$ cat src/rtl/ram_burst_ctrl.sv
// Burst initiator for a 16x8 single-port async-read RAM: fills a burst from a write
// stream or drains one into a registered read stream. Optional checksum: RAM_BURST_CHK_EN.
module ram_burst_ctrl #(
    parameter int DW = 8,
    parameter int AW = 4
) (
    input  logic          clk,
    input  logic          rst_n,
    input  logic          cmd_valid,
    output logic          cmd_ready,
    input  logic          cmd_write,
    input  logic [AW-1:0] cmd_addr,
    input  logic [AW-1:0] cmd_len,
    input  logic          wr_valid,
    input  logic [DW-1:0] wr_data,
    output logic          wr_ready,
    output logic          rd_valid,
    output logic [DW-1:0] rd_data,
    output logic          rd_last,
    input  logic          rd_ready,
    output logic          done,
    output logic [AW-1:0] ram_addr,
    output logic [DW-1:0] ram_wdata,
    output logic          ram_we,
    input  logic [DW-1:0] ram_rdata
`ifdef RAM_BURST_CHK_EN
    ,
    output logic [DW-1:0] chk
`endif
);

    typedef enum logic [1:0] {
        IDLE  = 2'd0,
        WRITE = 2'd1,
        READ  = 2'd2,
        DONE  = 2'd3
    } state_t;

    localparam logic [AW-1:0] ADDR_ONE = {{(AW-1){1'b0}}, 1'b1};

    state_t        state_r;
    state_t        state_s;
    logic [AW-1:0] addr_r;
    logic [AW-1:0] cnt_r;
    logic          more_r;      // read words still to be fetched from the RAM
    logic          rd_valid_r;
    logic          rd_last_r;
    logic [DW-1:0] rd_data_r;
    logic          accept_s;
    logic          wr_beat_s;
    logic          rd_load_s;
    logic          rd_hs_s;

`ifdef RAM_BURST_CHK_EN
    logic [DW-1:0] chk_r;

    function automatic logic [DW-1:0] xor_acc(input logic [DW-1:0] acc, input logic [DW-1:0] word);
        return acc ^ word;
    endfunction
`endif

    // Handshake qualifiers and pin drive decoded from the current state
    always_comb begin
        accept_s  = cmd_valid && (state_r == IDLE);
        wr_beat_s = (state_r == WRITE) && wr_valid;
        rd_load_s = (state_r == READ) && more_r && (!rd_valid_r || rd_ready);
        rd_hs_s   = (state_r == READ) && rd_valid_r && rd_ready;
        cmd_ready = (state_r == IDLE);
        wr_ready  = (state_r == WRITE);
        ram_we    = wr_beat_s;
        done      = (state_r == DONE);
        ram_addr  = addr_r;
        if (state_r == WRITE) begin
            ram_wdata = wr_data;
        end else begin
            ram_wdata = {DW{1'b0}};
        end
    end

    // Next-state logic
    always_comb begin
        state_s = state_r;
        case (state_r)
            IDLE: begin
                if (accept_s) begin
                    state_s = cmd_write ? WRITE : READ;
                end else begin
                    state_s = IDLE;
                end
            end
            WRITE: begin
                if (wr_beat_s && (cnt_r == '0)) begin
                    state_s = DONE;
                end else begin
                    state_s = WRITE;
                end
            end
            READ: begin
                if (rd_hs_s && rd_last_r) begin
                    state_s = DONE;
                end else begin
                    state_s = READ;
                end
            end
            DONE:    state_s = IDLE;
            default: state_s = IDLE;
        endcase
    end

    // State register
    always_ff @(posedge clk or negedge rst_n) begin
        if (!rst_n) begin
            state_r <= IDLE;
        end else begin
            state_r <= state_s;
        end
    end

    // Burst address and remaining-word counter
    always_ff @(posedge clk or negedge rst_n) begin
        if (!rst_n) begin
            addr_r <= {AW{1'b0}};
            cnt_r  <= {AW{1'b0}};
            more_r <= 1'b0;
        end else if (accept_s) begin
            addr_r <= cmd_addr;
            cnt_r  <= cmd_len;
            more_r <= !cmd_write;
        end else if (wr_beat_s || rd_load_s) begin
            addr_r <= addr_r + ADDR_ONE;
            if (cnt_r != '0) begin
                cnt_r <= cnt_r - ADDR_ONE;
            end
            if (rd_load_s) begin
                more_r <= (cnt_r != '0);
            end
        end
    end

    // Read stream output register; holds while the consumer stalls
    always_ff @(posedge clk or negedge rst_n) begin
        if (!rst_n) begin
            rd_valid_r <= 1'b0;
            rd_data_r  <= {DW{1'b0}};
            rd_last_r  <= 1'b0;
        end else if (rd_load_s) begin
            rd_valid_r <= 1'b1;
            rd_data_r  <= ram_rdata;
            rd_last_r  <= (cnt_r == '0);
        end else if (rd_hs_s) begin
            rd_valid_r <= 1'b0;
        end
    end

    assign rd_valid = rd_valid_r;
    assign rd_data  = rd_data_r;
    assign rd_last  = rd_last_r;

`ifdef RAM_BURST_CHK_EN
    // XOR checksum over every word moved in the current burst
    always_ff @(posedge clk or negedge rst_n) begin
        if (!rst_n) begin
            chk_r <= {DW{1'b0}};
        end else if (accept_s) begin
            chk_r <= {DW{1'b0}};
        end else if (wr_beat_s) begin
            chk_r <= xor_acc(chk_r, wr_data);
        end else if (rd_load_s) begin
            chk_r <= xor_acc(chk_r, ram_rdata);
        end
    end

    assign chk = chk_r;
`endif

endmodule

$ cat config.mk
export PLATFORM = asap7
export DESIGN_NAME = ram_burst_ctrl
export DESIGN_NICKNAME = d
export VERILOG_FILES = /design/src/rtl/ram_burst_ctrl.sv
export SDC_FILE = /design/constraint.sdc
export NUM_CORES = 1
export LEC_CHECK = 0
export BUFFER_PORTS_ARGS = -buffer_cell BUFx2_ASAP7_75t_R
export CAP_MARGIN = 20
export CORE_UTILIZATION = 54
export CORNER = TC
export DETAILED_ROUTE_END_ITERATION = 10
export PLACE_DENSITY = 0.92
export SYNTH_ARGS = -nofsm -noshare
export SYNTH_HDL_FRONTEND = slang
export SYNTH_SLANG_ARGS = --single-unit
$ cat constraint.sdc
# times in ps, capacitances in fF
create_clock -name clk -period 741 [get_ports clk]
set_clock_uncertainty 15 [all_clocks]
set_input_delay 37.05 -clock clk [delete_from_list [all_inputs] [get_ports clk]]
set_output_delay 37.05 -clock clk [all_outputs]
set_load 2 [all_outputs]
* After elaboration in Yosys (flattened, before gate mapping)
Cells that the tools add are included.
** Word-level totals
- Register bits :: 21
- Input port bits :: 30
- Word-level logic and storage cells :: 49
** Operators by class
- Add/sub/neg operators :: 2
- Equality and inequality tests :: 3
- Muxes and demuxes :: 16
- Reduce and logical (&&, ||, !) cells :: 21
** Operators by type and width (count)
- $mux W4 :: 5
- $logic_and A1 B1 Y1 :: 8
- $mux W8 :: 1
- $pmux W2 S4 :: 1
- $reduce_bool A2 Y1 :: 4
- $mux W1 :: 6
- $mux W2 :: 3
- $add A4 B1 Y4 const B :: 1
- $eq A2 B2 Y1 const B :: 2
- $logic_not A4 Y1 :: 1
- $reduce_and A2 Y1 :: 2
- $reduce_bool A4 Y1 :: 1
- $sub A4 B1 Y4 const B :: 1
- $eq A2 B1 Y1 const B :: 1
- $logic_not A1 Y1 :: 2
- $logic_not A2 Y1 :: 1
- $logic_or A1 B1 Y1 :: 2

* Depth between registers and ports, before layout
Gate-level depths: netlist (run 1).
- Depth after elaboration :: 6
- Gate-level depth with buffers :: 6
- Mapped depth without buffers :: 5

* Worst setup path before layout (run 1)
OpenSTA, ideal clock, no wires.
- Path type :: flip-flop to flip-flop
- Start point :: register rd_valid_r, in the netlist rd_valid
- End point :: register rd_last_r, in the netlist rd_last
- Setup time :: 19.1 ps
- Arrival time :: 209.0 ps
- Data required time :: 706.9 ps
- Setup slack :: 497.8 ps
- Cell stages (with the launch flop) :: 6
- Buffers on the path :: 1
- Clock period less this slack :: 243.2 ps
- Cells stage by stage :: DFFASRHQNx1 OR2x2 AND4x2 BUFx3 AND2x2 AO21x1
** Between the ends
- Longest elaborated chain between the ends :: 3
** Ends and longest elaborated chain
- from (decl) :: line 46 : logic rd_valid_r;
- from (signal assigned) :: line 143 : rd_valid_r <= 1'b0;
- from (signal assigned) :: line 147 : rd_valid_r <= 1'b1;
- from (signal assigned) :: line 151 : rd_valid_r <= 1'b0;
- $logic_not A1 Y1 :: line 66 : rd_load_s = (state_r == READ) && more_r && (!rd_valid_r || rd_ready);
- $logic_or A1 B1 Y1 :: line 66
- $logic_and A1 B1 Y1 :: line 66
- to (signal assigned) :: line 149 : rd_last_r <= (cnt_r == '0);
- to (decl) :: line 47 : logic rd_last_r;
Every way passes these cells.
A chain may end at the register's enable or synchronous reset.

* Final worst setup path (run 1)
- Start point :: register state_r[1]
- End point :: output port ram_we
** Between the ends
- Longest elaborated chain between the ends :: 2
** Ends and longest elaborated chain
- from (decl) :: line 41 : state_t state_r;
- from (signal assigned) :: line 115 : state_r <= state_s;
- $eq A2 B1 Y1 :: line 65 : wr_beat_s = (state_r == WRITE) && wr_valid;
- $logic_and A1 B1 Y1 :: line 65
- to (decl) :: line 24 : output logic ram_we,
Every way passes these cells.

==> results of run 1 <==
-- flip-flops by register name, summed over array words and instances, names as in the netlist --
name      flops
rd_data       8
cnt_r         4
ram_addr      4
state_r       2
more_r        1
rd_last       1
rd_valid      1
-- per-layer routing --
metal / GRT usage [%] / vias up / wire [µm]
M1: - / 597 / -
M2: 17.0 / 814 / 124
M3: 18.5 / 135 / 213
M4: 2.78 / 45 / 47
M5: 4.18 / 0 / 38
M6: 0 / 0 / 0
M7: 0 / - / 0
-- report_power, final --
part	internal (W)	leakage [nW]	switching [W]	total (W)
logic	0.0000541	13.4	0.0000579	0.000112
registers	0.0000548	3.57	0.0000170	0.0000718
clock network	0.00000984	0.512	0.0000107	0.0000205
-- layout make-up --
cell class	instances	area, µm²
well taps	42	1.22
flip-flops and latches	21	7.96
inverters	26	1.20
tie cells	21	0.919
multi-input cells	82	8.72
repair buffers	61	4.45
fillers	154	8.18
clock buffers	4	0.423
-- synthesized netlist by cell type (3+ instances only) --
master       instances
INVx1               23
DFFASRHQNx1         21
AND2x2              13
AO21x1              11
AND3x1              10
AO32x1               5
NAND2x1              4
NOR2x1               4
OA21x2               4
OR2x2                4
AO221x1              3
BUFx6f               3
OA211x2              3
OA22x2               3
-- critical path: stages (launching register included) --
cell and delay (ps):
DFFASRHQNx1 123, INVx3 22, OR3x1 44, INVx2 19, BUFx2 24
-- timing repair --
action | CTS | global route
setup endpoints to repair | 0 | 0
hold buffers | 6 | 0
hold endpoints to repair | 25 | 0
-- path summary, 6_finish.rpt --
check	start	end	slack, ps	cells past startpoint
hold reg to reg	ram_addr[3]$_DFFE_PN0P_	ram_addr[3]$_DFFE_PN0P_	42	1
min in group asynchronous	rst_n	rd_data[5]$_DFFE_PN0P_	9	3
max in group asynchronous	rst_n	state_r[0]$_DFF_PN0_	675	3
setup reg to reg	state_r[1]$_DFF_PN0_	ram_addr[0]$_DFFE_PN0P_	430	4
setup / recovery	state_r[1]$_DFF_PN0_	ram_we	408	4
hold / removal	cmd_write	more_r$_DFFE_PN0P_	2	3
-- kinds of logic after synthesis --
group           Yosys count
buf+inv                  33
compound gates           39
flops                    21
other cells               1
simple gates             43
-- through the flow --
step	instances	power [W]	hold slack, ps	instance area, µm²	setup WS, ps
detailed placement	247	0.000184	38.7	24.0	437
global route	257	0.000211	0.0823	24.9	401
CTS	257	0.000204	1.98	24.9	413
floorplan	157	0.000162	0.887	19.6	498
finish	257	0.000204	1.75	24.9	408
global placement	247	0.000180	37.9	24.0	444
==> flow_summary.toml, run 1 <==
[run_status]
run_status = "finished, final reports clean"

[sta]
maxSlewHeadroom_pct = 56.6
finalHoldViolations = 0
fin_setup_tns_ps = 0
final.min_clock_period_ps = 333
setup_viol_count_final = 0
tightestPinTransition_ps = 139
final-max-slew-violation-count = 0
grt_setup_unrepaired = "false"
timing.fmax_mhz = 3000
min_period_over_period_pct = 44.9

[finish]
antenna_cells = 0
layout_common_cells = "BUFx2 (64), INVx1 (23), DFFASRHQNx1 (21), TIEHIx1 (21), AND2x2 (13)"
layout.cells.most_common = "BUFx2"
fraction_of_final_layout_cells_sized_beyond_drive_strength_1_pct = 47.0
finalCoreUtilization_pct = 75.3
flow.area_growth_from_synthesis_pct = 33.3
nets = 246

[floorplan]
die_height_um = 7.88
core_region_area_um2 = 33.1
rows = 21
top_level_ports = 56
die_area_um2 = 62.1
die_width_um = 7.88
starting_density_of_the_core_pct = 56.5

[worst_hold_path]
min_path_type = "input pin to flop"

[placement]
port_buffers = 55
final_hpwl_from_detailed_placement_um = 340
gp_congestion = 0.522

[yosys]
netlist_top_cells_area = "DFFASRHQNx1 (43%), AND2x2 (6.1%), INVx1 (5.4%), AO21x1 (5.2%), AND3x1 (4.7%)"
synth.cell_area_um2 = 18.7
synth-compound-area-share_pct = 24.9
syn_inst = 137
postSynthRegisterBits = 21
synth_top_cell_area_share_pct = 42.6
synth_adder_area_share_pct = 0
synth-warning-count = 1
ys_dominant_reg_cell = "DFFASRHQNx1"
synth.yosys.seq_area_share_pct = 42.6
share_of_flip_flops_with_an_asynchronous_set_or_reset_pct = 100
yosys.area_share.simple_pct = 21.8
synth_xor_area_share_pct = 0
netlist.top_cell.by_area = "DFFASRHQNx1"
synthDistinctLibCells = 32
synthesis.area_per_instance_um2 = 0.136
synth_comb_area_leader = "compound AO/OA/AOI/OAI gates"

[global_routing]
grt_max_degree = 22
groute.usage.overall_pct = 8.66
global_route.overflow_total = 0
first_global_vias = 1534
grt_pass1_wl_um = 673

[clocking]
postCtsSetupBuffers = 0
clock_tree.buffer_depth = 2
tritoncts = "done"
clk_transition_reported_paths_ps = 37
numClockSinks = 21
tritoncts.num_buffers = 3
post_cts_resize_count = 0
htreeDepth = 1
worst_skew_pair.late_latency_ps = 48
cts_root_buffer = "BUFx2"

[pwr]
ir_drop_v = 0.00530
static-leakage-power_nw = 17.5
power.density_cell_area_mw_per_mm2 = 8210

[setup_path]
timing.critical_path.arrival_ps = 281
end_kind = "primary output"
worstSetupPathType = "flop to primary output"
worst_ep_required_ps = 689
path_max_fanout = 17
setup.worst_path.start_class = "flop"

[routing]
routed_wirelength_um = 423
drt_pre_antenna_iters = 2
ant_nets = 0
vias = 1591
initialDrtViolationCount = 24
route.detailed.drc = 0
post_drt_wl_per_cell_um = 1.65
via_per_inst = 6.19

[flow_run]
drv_cap = 0
No activity file was read; power rests on OpenSTA's default activity.
==> inputs of run 2 (changes only) <==
--- a/config.mk
+++ b/config.mk
@@ -7,10 +7,10 @@
 export LEC_CHECK = 0
 export BUFFER_PORTS_ARGS = -buffer_cell BUFx2_ASAP7_75t_R
 export CAP_MARGIN = 20
-export CORE_UTILIZATION = 54
+export CORE_UTILIZATION = 50
 export CORNER = TC
 export DETAILED_ROUTE_END_ITERATION = 10
-export PLACE_DENSITY = 0.92
+export PLACE_DENSITY = 0.86
 export SYNTH_ARGS = -nofsm -noshare
 export SYNTH_HDL_FRONTEND = slang
 export SYNTH_SLANG_ARGS = --single-unit
==> constraint.sdc (replaced) <==
# times in ps, capacitances in fF
create_clock -name clk -period 330 [get_ports clk]
set_clock_uncertainty 15 [all_clocks]
set_input_delay 16.5 -clock clk [delete_from_list [all_inputs] [get_ports clk]]
set_output_delay 16.5 -clock clk [all_outputs]
set_load 2 [all_outputs]
==> run 2 against run 1 <==
Sequential power rose by 120%. Cell area rose by 9.1%. Wire length rose by 4.3%. Via count rose by 7.9%. Critical endpoint unchanged. Largest cell class unchanged. Largest power group unchanged.
==> flow_summary.toml, run 2 (synthesis results as in run 1) <==
[finish]
fraction_of_final_layout_cells_sized_beyond_drive_strength_1_pct = 53.5
flow.area_growth_from_synthesis_pct = 45.4
layout_common_cells = "BUFx2 (92), INVx1 (23), DFFASRHQNx1 (21), TIEHIx1 (21), AND2x2 (13)"
finalCoreUtilization_pct = 75.6
layout.cells.most_common = "BUFx2"
nets = 276
max_reg_flops = 8
antenna_cells = 0
finish.cell_count_without_fillers = 289

[placement]
port_buffers = 55
final_hpwl_from_detailed_placement_um = 309
gp_congestion = 0.489
numPlacedInstances = 251
detailedPlace.worstSlack_ps = 55.0

[setup_path]
path_max_fanout = 7
worst_ep_required_ps = 299
worstSetupPathType = "flop to primary output"
timing.critical_path.arrival_ps = 248
setup.worst_path.start_class = "flop"
end_kind = "primary output"

[pwr]
static-leakage-power_nw = 19.7
p_switching_w = 0.000192
clkPwrFrac_pct = 9.8
power.share.sequential_pct = 33.2
power.density_cell_area_mw_per_mm2 = 17300
netSwitchingFraction_pct = 40.9
cellInternalPower_w = 0.000277
ir_drop_v = 0.00505
comb_power_share_pct = 57.0

[clocking]
cts_hold_buf = 32
clock_tree.buffer_depth = 2
numClockSinks = 21
tritoncts = "done"
cts_root_buffer = "BUFx2"
post_cts_resize_count = 0
worst_skew_pair.late_latency_ps = 48
tritoncts.num_buffers = 3
postCtsSetupBuffers = 0
clk_transition_reported_paths_ps = 38
htreeDepth = 1

[routing]
initialDrtViolationCount = 40
routed-wl-m4_um = 48
via_per_inst = 5.94
routed_wirelength_um = 441
vias = 1716
m3RoutedLength_um = 221
drt_pre_antenna_iters = 2
detail_route.wirelength.m2_um = 141
ant_nets = 0
route.detailed.drc = 0
post_drt_wl_per_cell_um = 1.53

[global_routing]
groute.usage.overall_pct = 8.18
grt_max_degree = 22
global_route.overflow_total = 0
grt_pass1_wl_um = 694
first_global_vias = 1597

[floorplan]
top_level_ports = 56
die_area_um2 = 65.8
rows = 22
core_region_area_um2 = 35.9
die_width_um = 8.11
die_height_um = 8.11
starting_density_of_the_core_pct = 52.0

[worst_hold_path]
min_path_type = "input pin to flop"

[sta]
timing.fmax_mhz = 3580
final.min_clock_period_ps = 279
setup_viol_count_final = 0
final_critical_path_setup_slack_ps = 50.7
final-max-slew-violation-count = 0
fin_setup_tns_ps = 0
maxSlewHeadroom_pct = 68.5
grt_setup_unrepaired = "false"
tightestPinTransition_ps = 101
min_period_over_period_pct = 84.6
finalHoldViolations = 0

[run_status]
run_status = "finished, final reports clean"

[flow_run]
drv_cap = 0
[run 2: power groups by stage]
| stage | Clock (W) | Sequential, W | Combinational [W] |
|---|---|---|---|
| finish | 0.0000458 | 0.000156 | 0.000268 |
| global route | 0.0000480 | 0.000158 | 0.000280 |
| CTS | 0.0000460 | 0.000155 | 0.000267 |
| detailed placement | 0 | 0.000158 | 0.000256 |
| global placement | 0 | 0.000157 | 0.000255 |
| floorplan | 0 | 0.000147 | 0.000217 |
[run 2: layout make-up]
cell class	count	area [µm²]
inverter	26	1.20
timing repair buffer	91	6.66
tap	44	1.28
tie	21	0.919
fill	198	8.76
clock buffer	4	0.423
multi-input combinational	82	8.72
sequential	21	7.96
[run 2: critical path: stages (launching register included)]
cell	delay, ps
DFFASRHQNx1	97
INVx3	18
OR3x1	41
INVx2	18
BUFx2	24
[run 2: per-layer routing]
layer,vias to the layer above,GRT usage (%),share of wire [%]
M1,657,-,-
M5,0,3.60,6.6
M7,-,0,0
M6,0,0,0
M4,42,2.93,11
M2,882,17.1,32
M3,135,16.6,50
[run 2: worst paths after layout]
path / start / to / slack, ps / depth (start not counted)
worst max-delay path: state_r[1]$_DFF_PN0_ / ram_we / 51 / 4
worst min-delay path: cmd_addr[2] / ram_addr[2]$_DFFE_PN0P_ / 1 / 5
worst max register to register: state_r[1]$_DFF_PN0_ / ram_addr[0]$_DFFE_PN0P_ / 52 / 4
worst min register to register: ram_addr[3]$_DFFE_PN0P_ / ram_addr[3]$_DFFE_PN0P_ / 40 / 1
max in group asynchronous: rst_n / ram_addr[3]$_DFFE_PN0P_ / 263 / 4
min in group asynchronous: rst_n / rd_data[1]$_DFFE_PN0P_ / 4 / 4
[run 2: stage by stage]
stage	area [µm²]	hold WS, ps	power (W)
after detailed placement	24.3	18.7	0.000414
after global placement	24.3	18.0	0.000412
after floorplan	19.6	-19.7	0.000364
after global routing	27.2	0.109	0.000486
final	27.2	1.14	0.000469
after CTS	27.0	0.394	0.000468
==> inputs of run 3 (changes only) <==
--- a/config.mk
+++ b/config.mk
@@ -5,12 +5,13 @@
 export SDC_FILE = /design/constraint.sdc
 export NUM_CORES = 1
 export LEC_CHECK = 0
+export ABC_AREA = 1
 export BUFFER_PORTS_ARGS = -buffer_cell BUFx2_ASAP7_75t_R
 export CAP_MARGIN = 20
-export CORE_UTILIZATION = 50
+export CORE_UTILIZATION = 46
 export CORNER = TC
 export DETAILED_ROUTE_END_ITERATION = 10
-export PLACE_DENSITY = 0.86
+export PLACE_DENSITY = 0.82
 export SYNTH_ARGS = -nofsm -noshare
 export SYNTH_HDL_FRONTEND = slang
 export SYNTH_SLANG_ARGS = --single-unit
==> constraint.sdc (replaced) <==
# times in ps, capacitances in fF
create_clock -name clk -period 230 [get_ports clk]
set_clock_uncertainty 15 [all_clocks]
set_input_delay 11.5 -clock clk [delete_from_list [all_inputs] [get_ports clk]]
set_output_delay 11.5 -clock clk [all_outputs]
set_load 2 [all_outputs]
==> run 3 against run 2 <==
Clock power increased by 15%. Power increased by 120%. Die area increased by 17%. Utilization increased by 5.9 points. Hold slack improved by 0.72 ps. Cell area increased by 30%. Area after synthesis increased by 13%. Non-clock buffer count increased by 40. Largest power group unchanged. Count of clock-buffer cells in the layout unchanged. Final cell count increased by 22%. Critical path depth increased by 4. Combinational power increased to 2.8 times the previous value. The run now ends with setup timing unresolved.
==> flow_summary.toml, run 3 <==
[run_status]
run_status = "finished, violations left"
violations_in_the_final_reports = "setup timing"

[sta]
fin_setup_tns_ps = -491
final.min_clock_period_ps = 252
maxSlewHeadroom_pct = 70.8
grt_setup_unrepaired = "true"
final_critical_path_setup_slack_ps = -22.3
final-max-slew-violation-count = 0
setup_viol_count_final = 30
timing.fmax_mhz = 3960
tightestPinTransition_ps = 93.5
finalHoldViolations = 0
min_period_over_period_pct = 110

[clocking]
cts_root_buffer = "BUFx2"
tritoncts.num_buffers = 3
htreeDepth = 1
worst_skew_pair.late_latency_ps = 49
numClockSinks = 21
clk_transition_reported_paths_ps = 38
tritoncts = "done"
clock_tree.buffer_depth = 2

[routing]
initialDrtViolationCount = 20
detail_route.wirelength.m2_um = 170
post_drt_wl_per_cell_um = 1.57
via_per_inst = 5.49
drt_pre_antenna_iters = 2
routed_wirelength_um = 553
vias = 1932
m3RoutedLength_um = 304
ant_nets = 0
routed-wl-m4_um = 44
route.detailed.drc = 0

[global_routing]
grt-busiest-layer = "M3"
grt_util_m2_pct = 16.6
grt_util_m3_pct = 21.2
grt_max_degree = 22
grt_pass1_wl_um = 899
first_global_vias = 2039
grt.m4_usage_pct = 2.84
groute.usage.overall_pct = 9.27
global_route.overflow_total = 0

[yosys]
ys_dominant_reg_cell = "DFFASRHQNx1"
netlist.top_cell.by_area = "DFFASRHQNx1"
synth-warning-count = 1
share_of_flip_flops_with_an_asynchronous_set_or_reset_pct = 100
synth_commonest_cells = "INVx1 (24), DFFASRHQNx1 (21), OAI21x1 (17)"
postSynthRegisterBits = 21
synthDistinctLibCells = 27
synthesis.area_per_instance_um2 = 0.136
syn_inst = 155
synth.yosys.seq_area_share_pct = 37.7
synth.cell_area_um2 = 21.1
netlist_top_cells_area = "DFFASRHQNx1 (38%), OAI21x1 (9.4%), NAND2x1 (6.6%), NOR2x1 (6.2%), INVx1 (5.0%)"
synthMostInstantiatedCell = "INVx1"
synth_top_cell_area_share_pct = 37.7

[floorplan]
core_region_area_um2 = 43.4
rows = 24
die_width_um = 8.77
top_level_ports = 56
starting_density_of_the_core_pct = 48.6
die_area_um2 = 76.9
die_height_um = 8.77

[setup_path]
reg2reg_depth = 8
path_max_fanout = 6
timing.critical_path.arrival_ps = 269
end_kind = "flop"
worstSetupPathType = "flop to flop"
r2r-end = "cnt_r[1]$_DFFE_PN0P_"
timing.reg2reg.setup_slack_ps = -22
r2r_start = "state_r[1]$_DFF_PN0_"
setup.worst_path.start_class = "flop"
worst_ep_required_ps = 246

[finish]
nets = 335
final_area_um2 = 35.4
finalCoreUtilization_pct = 81.6
layout_common_cells = "BUFx2 (94), INVx1 (21), DFFASRHQNx1 (21), TIEHIx1 (21), BUFx3 (21)"
antenna_cells = 0
layout.cells.most_common = "BUFx2"
flow.area_growth_from_synthesis_pct = 67.7
fraction_of_final_layout_cells_sized_beyond_drive_strength_1_pct = 57.9
fillers = 186
max_reg_flops = 8

[placement]
detailedPlace.worstSlack_ps = -11.6
port_buffers = 55
final_hpwl_from_detailed_placement_um = 336
post_dp_cell_area_um2 = 28.5
gp_congestion = 0.486

[flow_run]
drv_cap = 0

[pwr]
power.density_cell_area_mw_per_mm2 = 29100
static-leakage-power_nw = 29.0
ir_drop_v = 0.00619

[worst_hold_path]
min_path_type = "input pin to async pin"
-- run 3: report_power, final --
part	switching (W)	internal, W	total [W]
combinational	0.000369	0.000371	0.000741
sequential	0.0000520	0.000185	0.000237
clock	0.0000347	0.0000178	0.0000525
-- run 3: critical path, stage by stage (launching register included) --
cell	delay, ps
DFFASRHQNx1	69
BUFx6f	26
BUFx6f	18
NAND2x2	13
NOR2x2	23
BUFx6f	27
AOI21x1	15
AOI21x1	12
OAI21x1	14
-- run 3: cells by family after synthesis --
family                    Yosys count  synth area share (%)
and+or+nand+nor                    58                  29.4
AOI/OAI and AO/OA                  36                  18.2
buffers and inverters              35                  11.5
DFF                                21                  37.7
xor gates and xnor gates            4                  3.04
other                               1                 0.207
-- run 3: routing by layer --
layer	share of wire, %	vias up
M6	0	0
M5	6.1	0
M2	31	1012
M1	-	756
M4	8.0	44
M7	0	-
M3	55	120
-- run 3: area by class of cell --
type | instances | area, µm² | area share (%)
Timing Repair Buffer | 131 | 11.6 | 32.7
Inverter | 28 | 1.44 | 4.08
Sequential cell | 21 | 7.96 | 22.5
Multi-Input combinational cell | 99 | 11.8 | 33.3
Clock buffer | 4 | 0.292 | 0.824
Tap cell | 48 | 1.40 | 3.96
Tie cell | 21 | 0.919 | 2.60
-- run 3: worst max-delay path by stage --
stage          depth (start not counted)                 start                      end  slack, ps
4_1_cts                                5  state_r[0]$_DFF_PN0_                   ram_we        -20
6_report                               8  state_r[1]$_DFF_PN0_     cnt_r[1]$_DFFE_PN0P_        -22
3_5_place_dp                           6  state_r[0]$_DFF_PN0_     cnt_r[0]$_DFFE_PN0P_        -12
2_1_floorplan                          7  state_r[0]$_DFF_PN0_     cnt_r[1]$_DFFE_PN0P_         -9
3_3_place_gp                           6  state_r[0]$_DFF_PN0_  ram_addr[0]$_DFFE_PN0P_         -8
5_1_grt                                5  state_r[0]$_DFF_PN0_             ram_wdata[1]        -30
-- run 3: stage by stage --
step / total power [W] / instances / hold slack (ps)
after CTS: 0.000989 / 351 / 0.647
after floorplan: 0.000687 / 175 / -24.7
after global placement: 0.000817 / 290 / 13.6
after detailed placement: 0.000824 / 290 / 14.4
after global routing: 0.00107 / 352 / 0.957
final: 0.00103 / 352 / 1.87
-- run 3: repair_timing --
item	CTS	global route
endpoints found under the setup margin	29	31
hold buffers	45	1
gates cloned	3	0
pin swaps	10	5
endpoints found under the hold margin	41	1
setup buffers	9	0
resized for setup	35	15
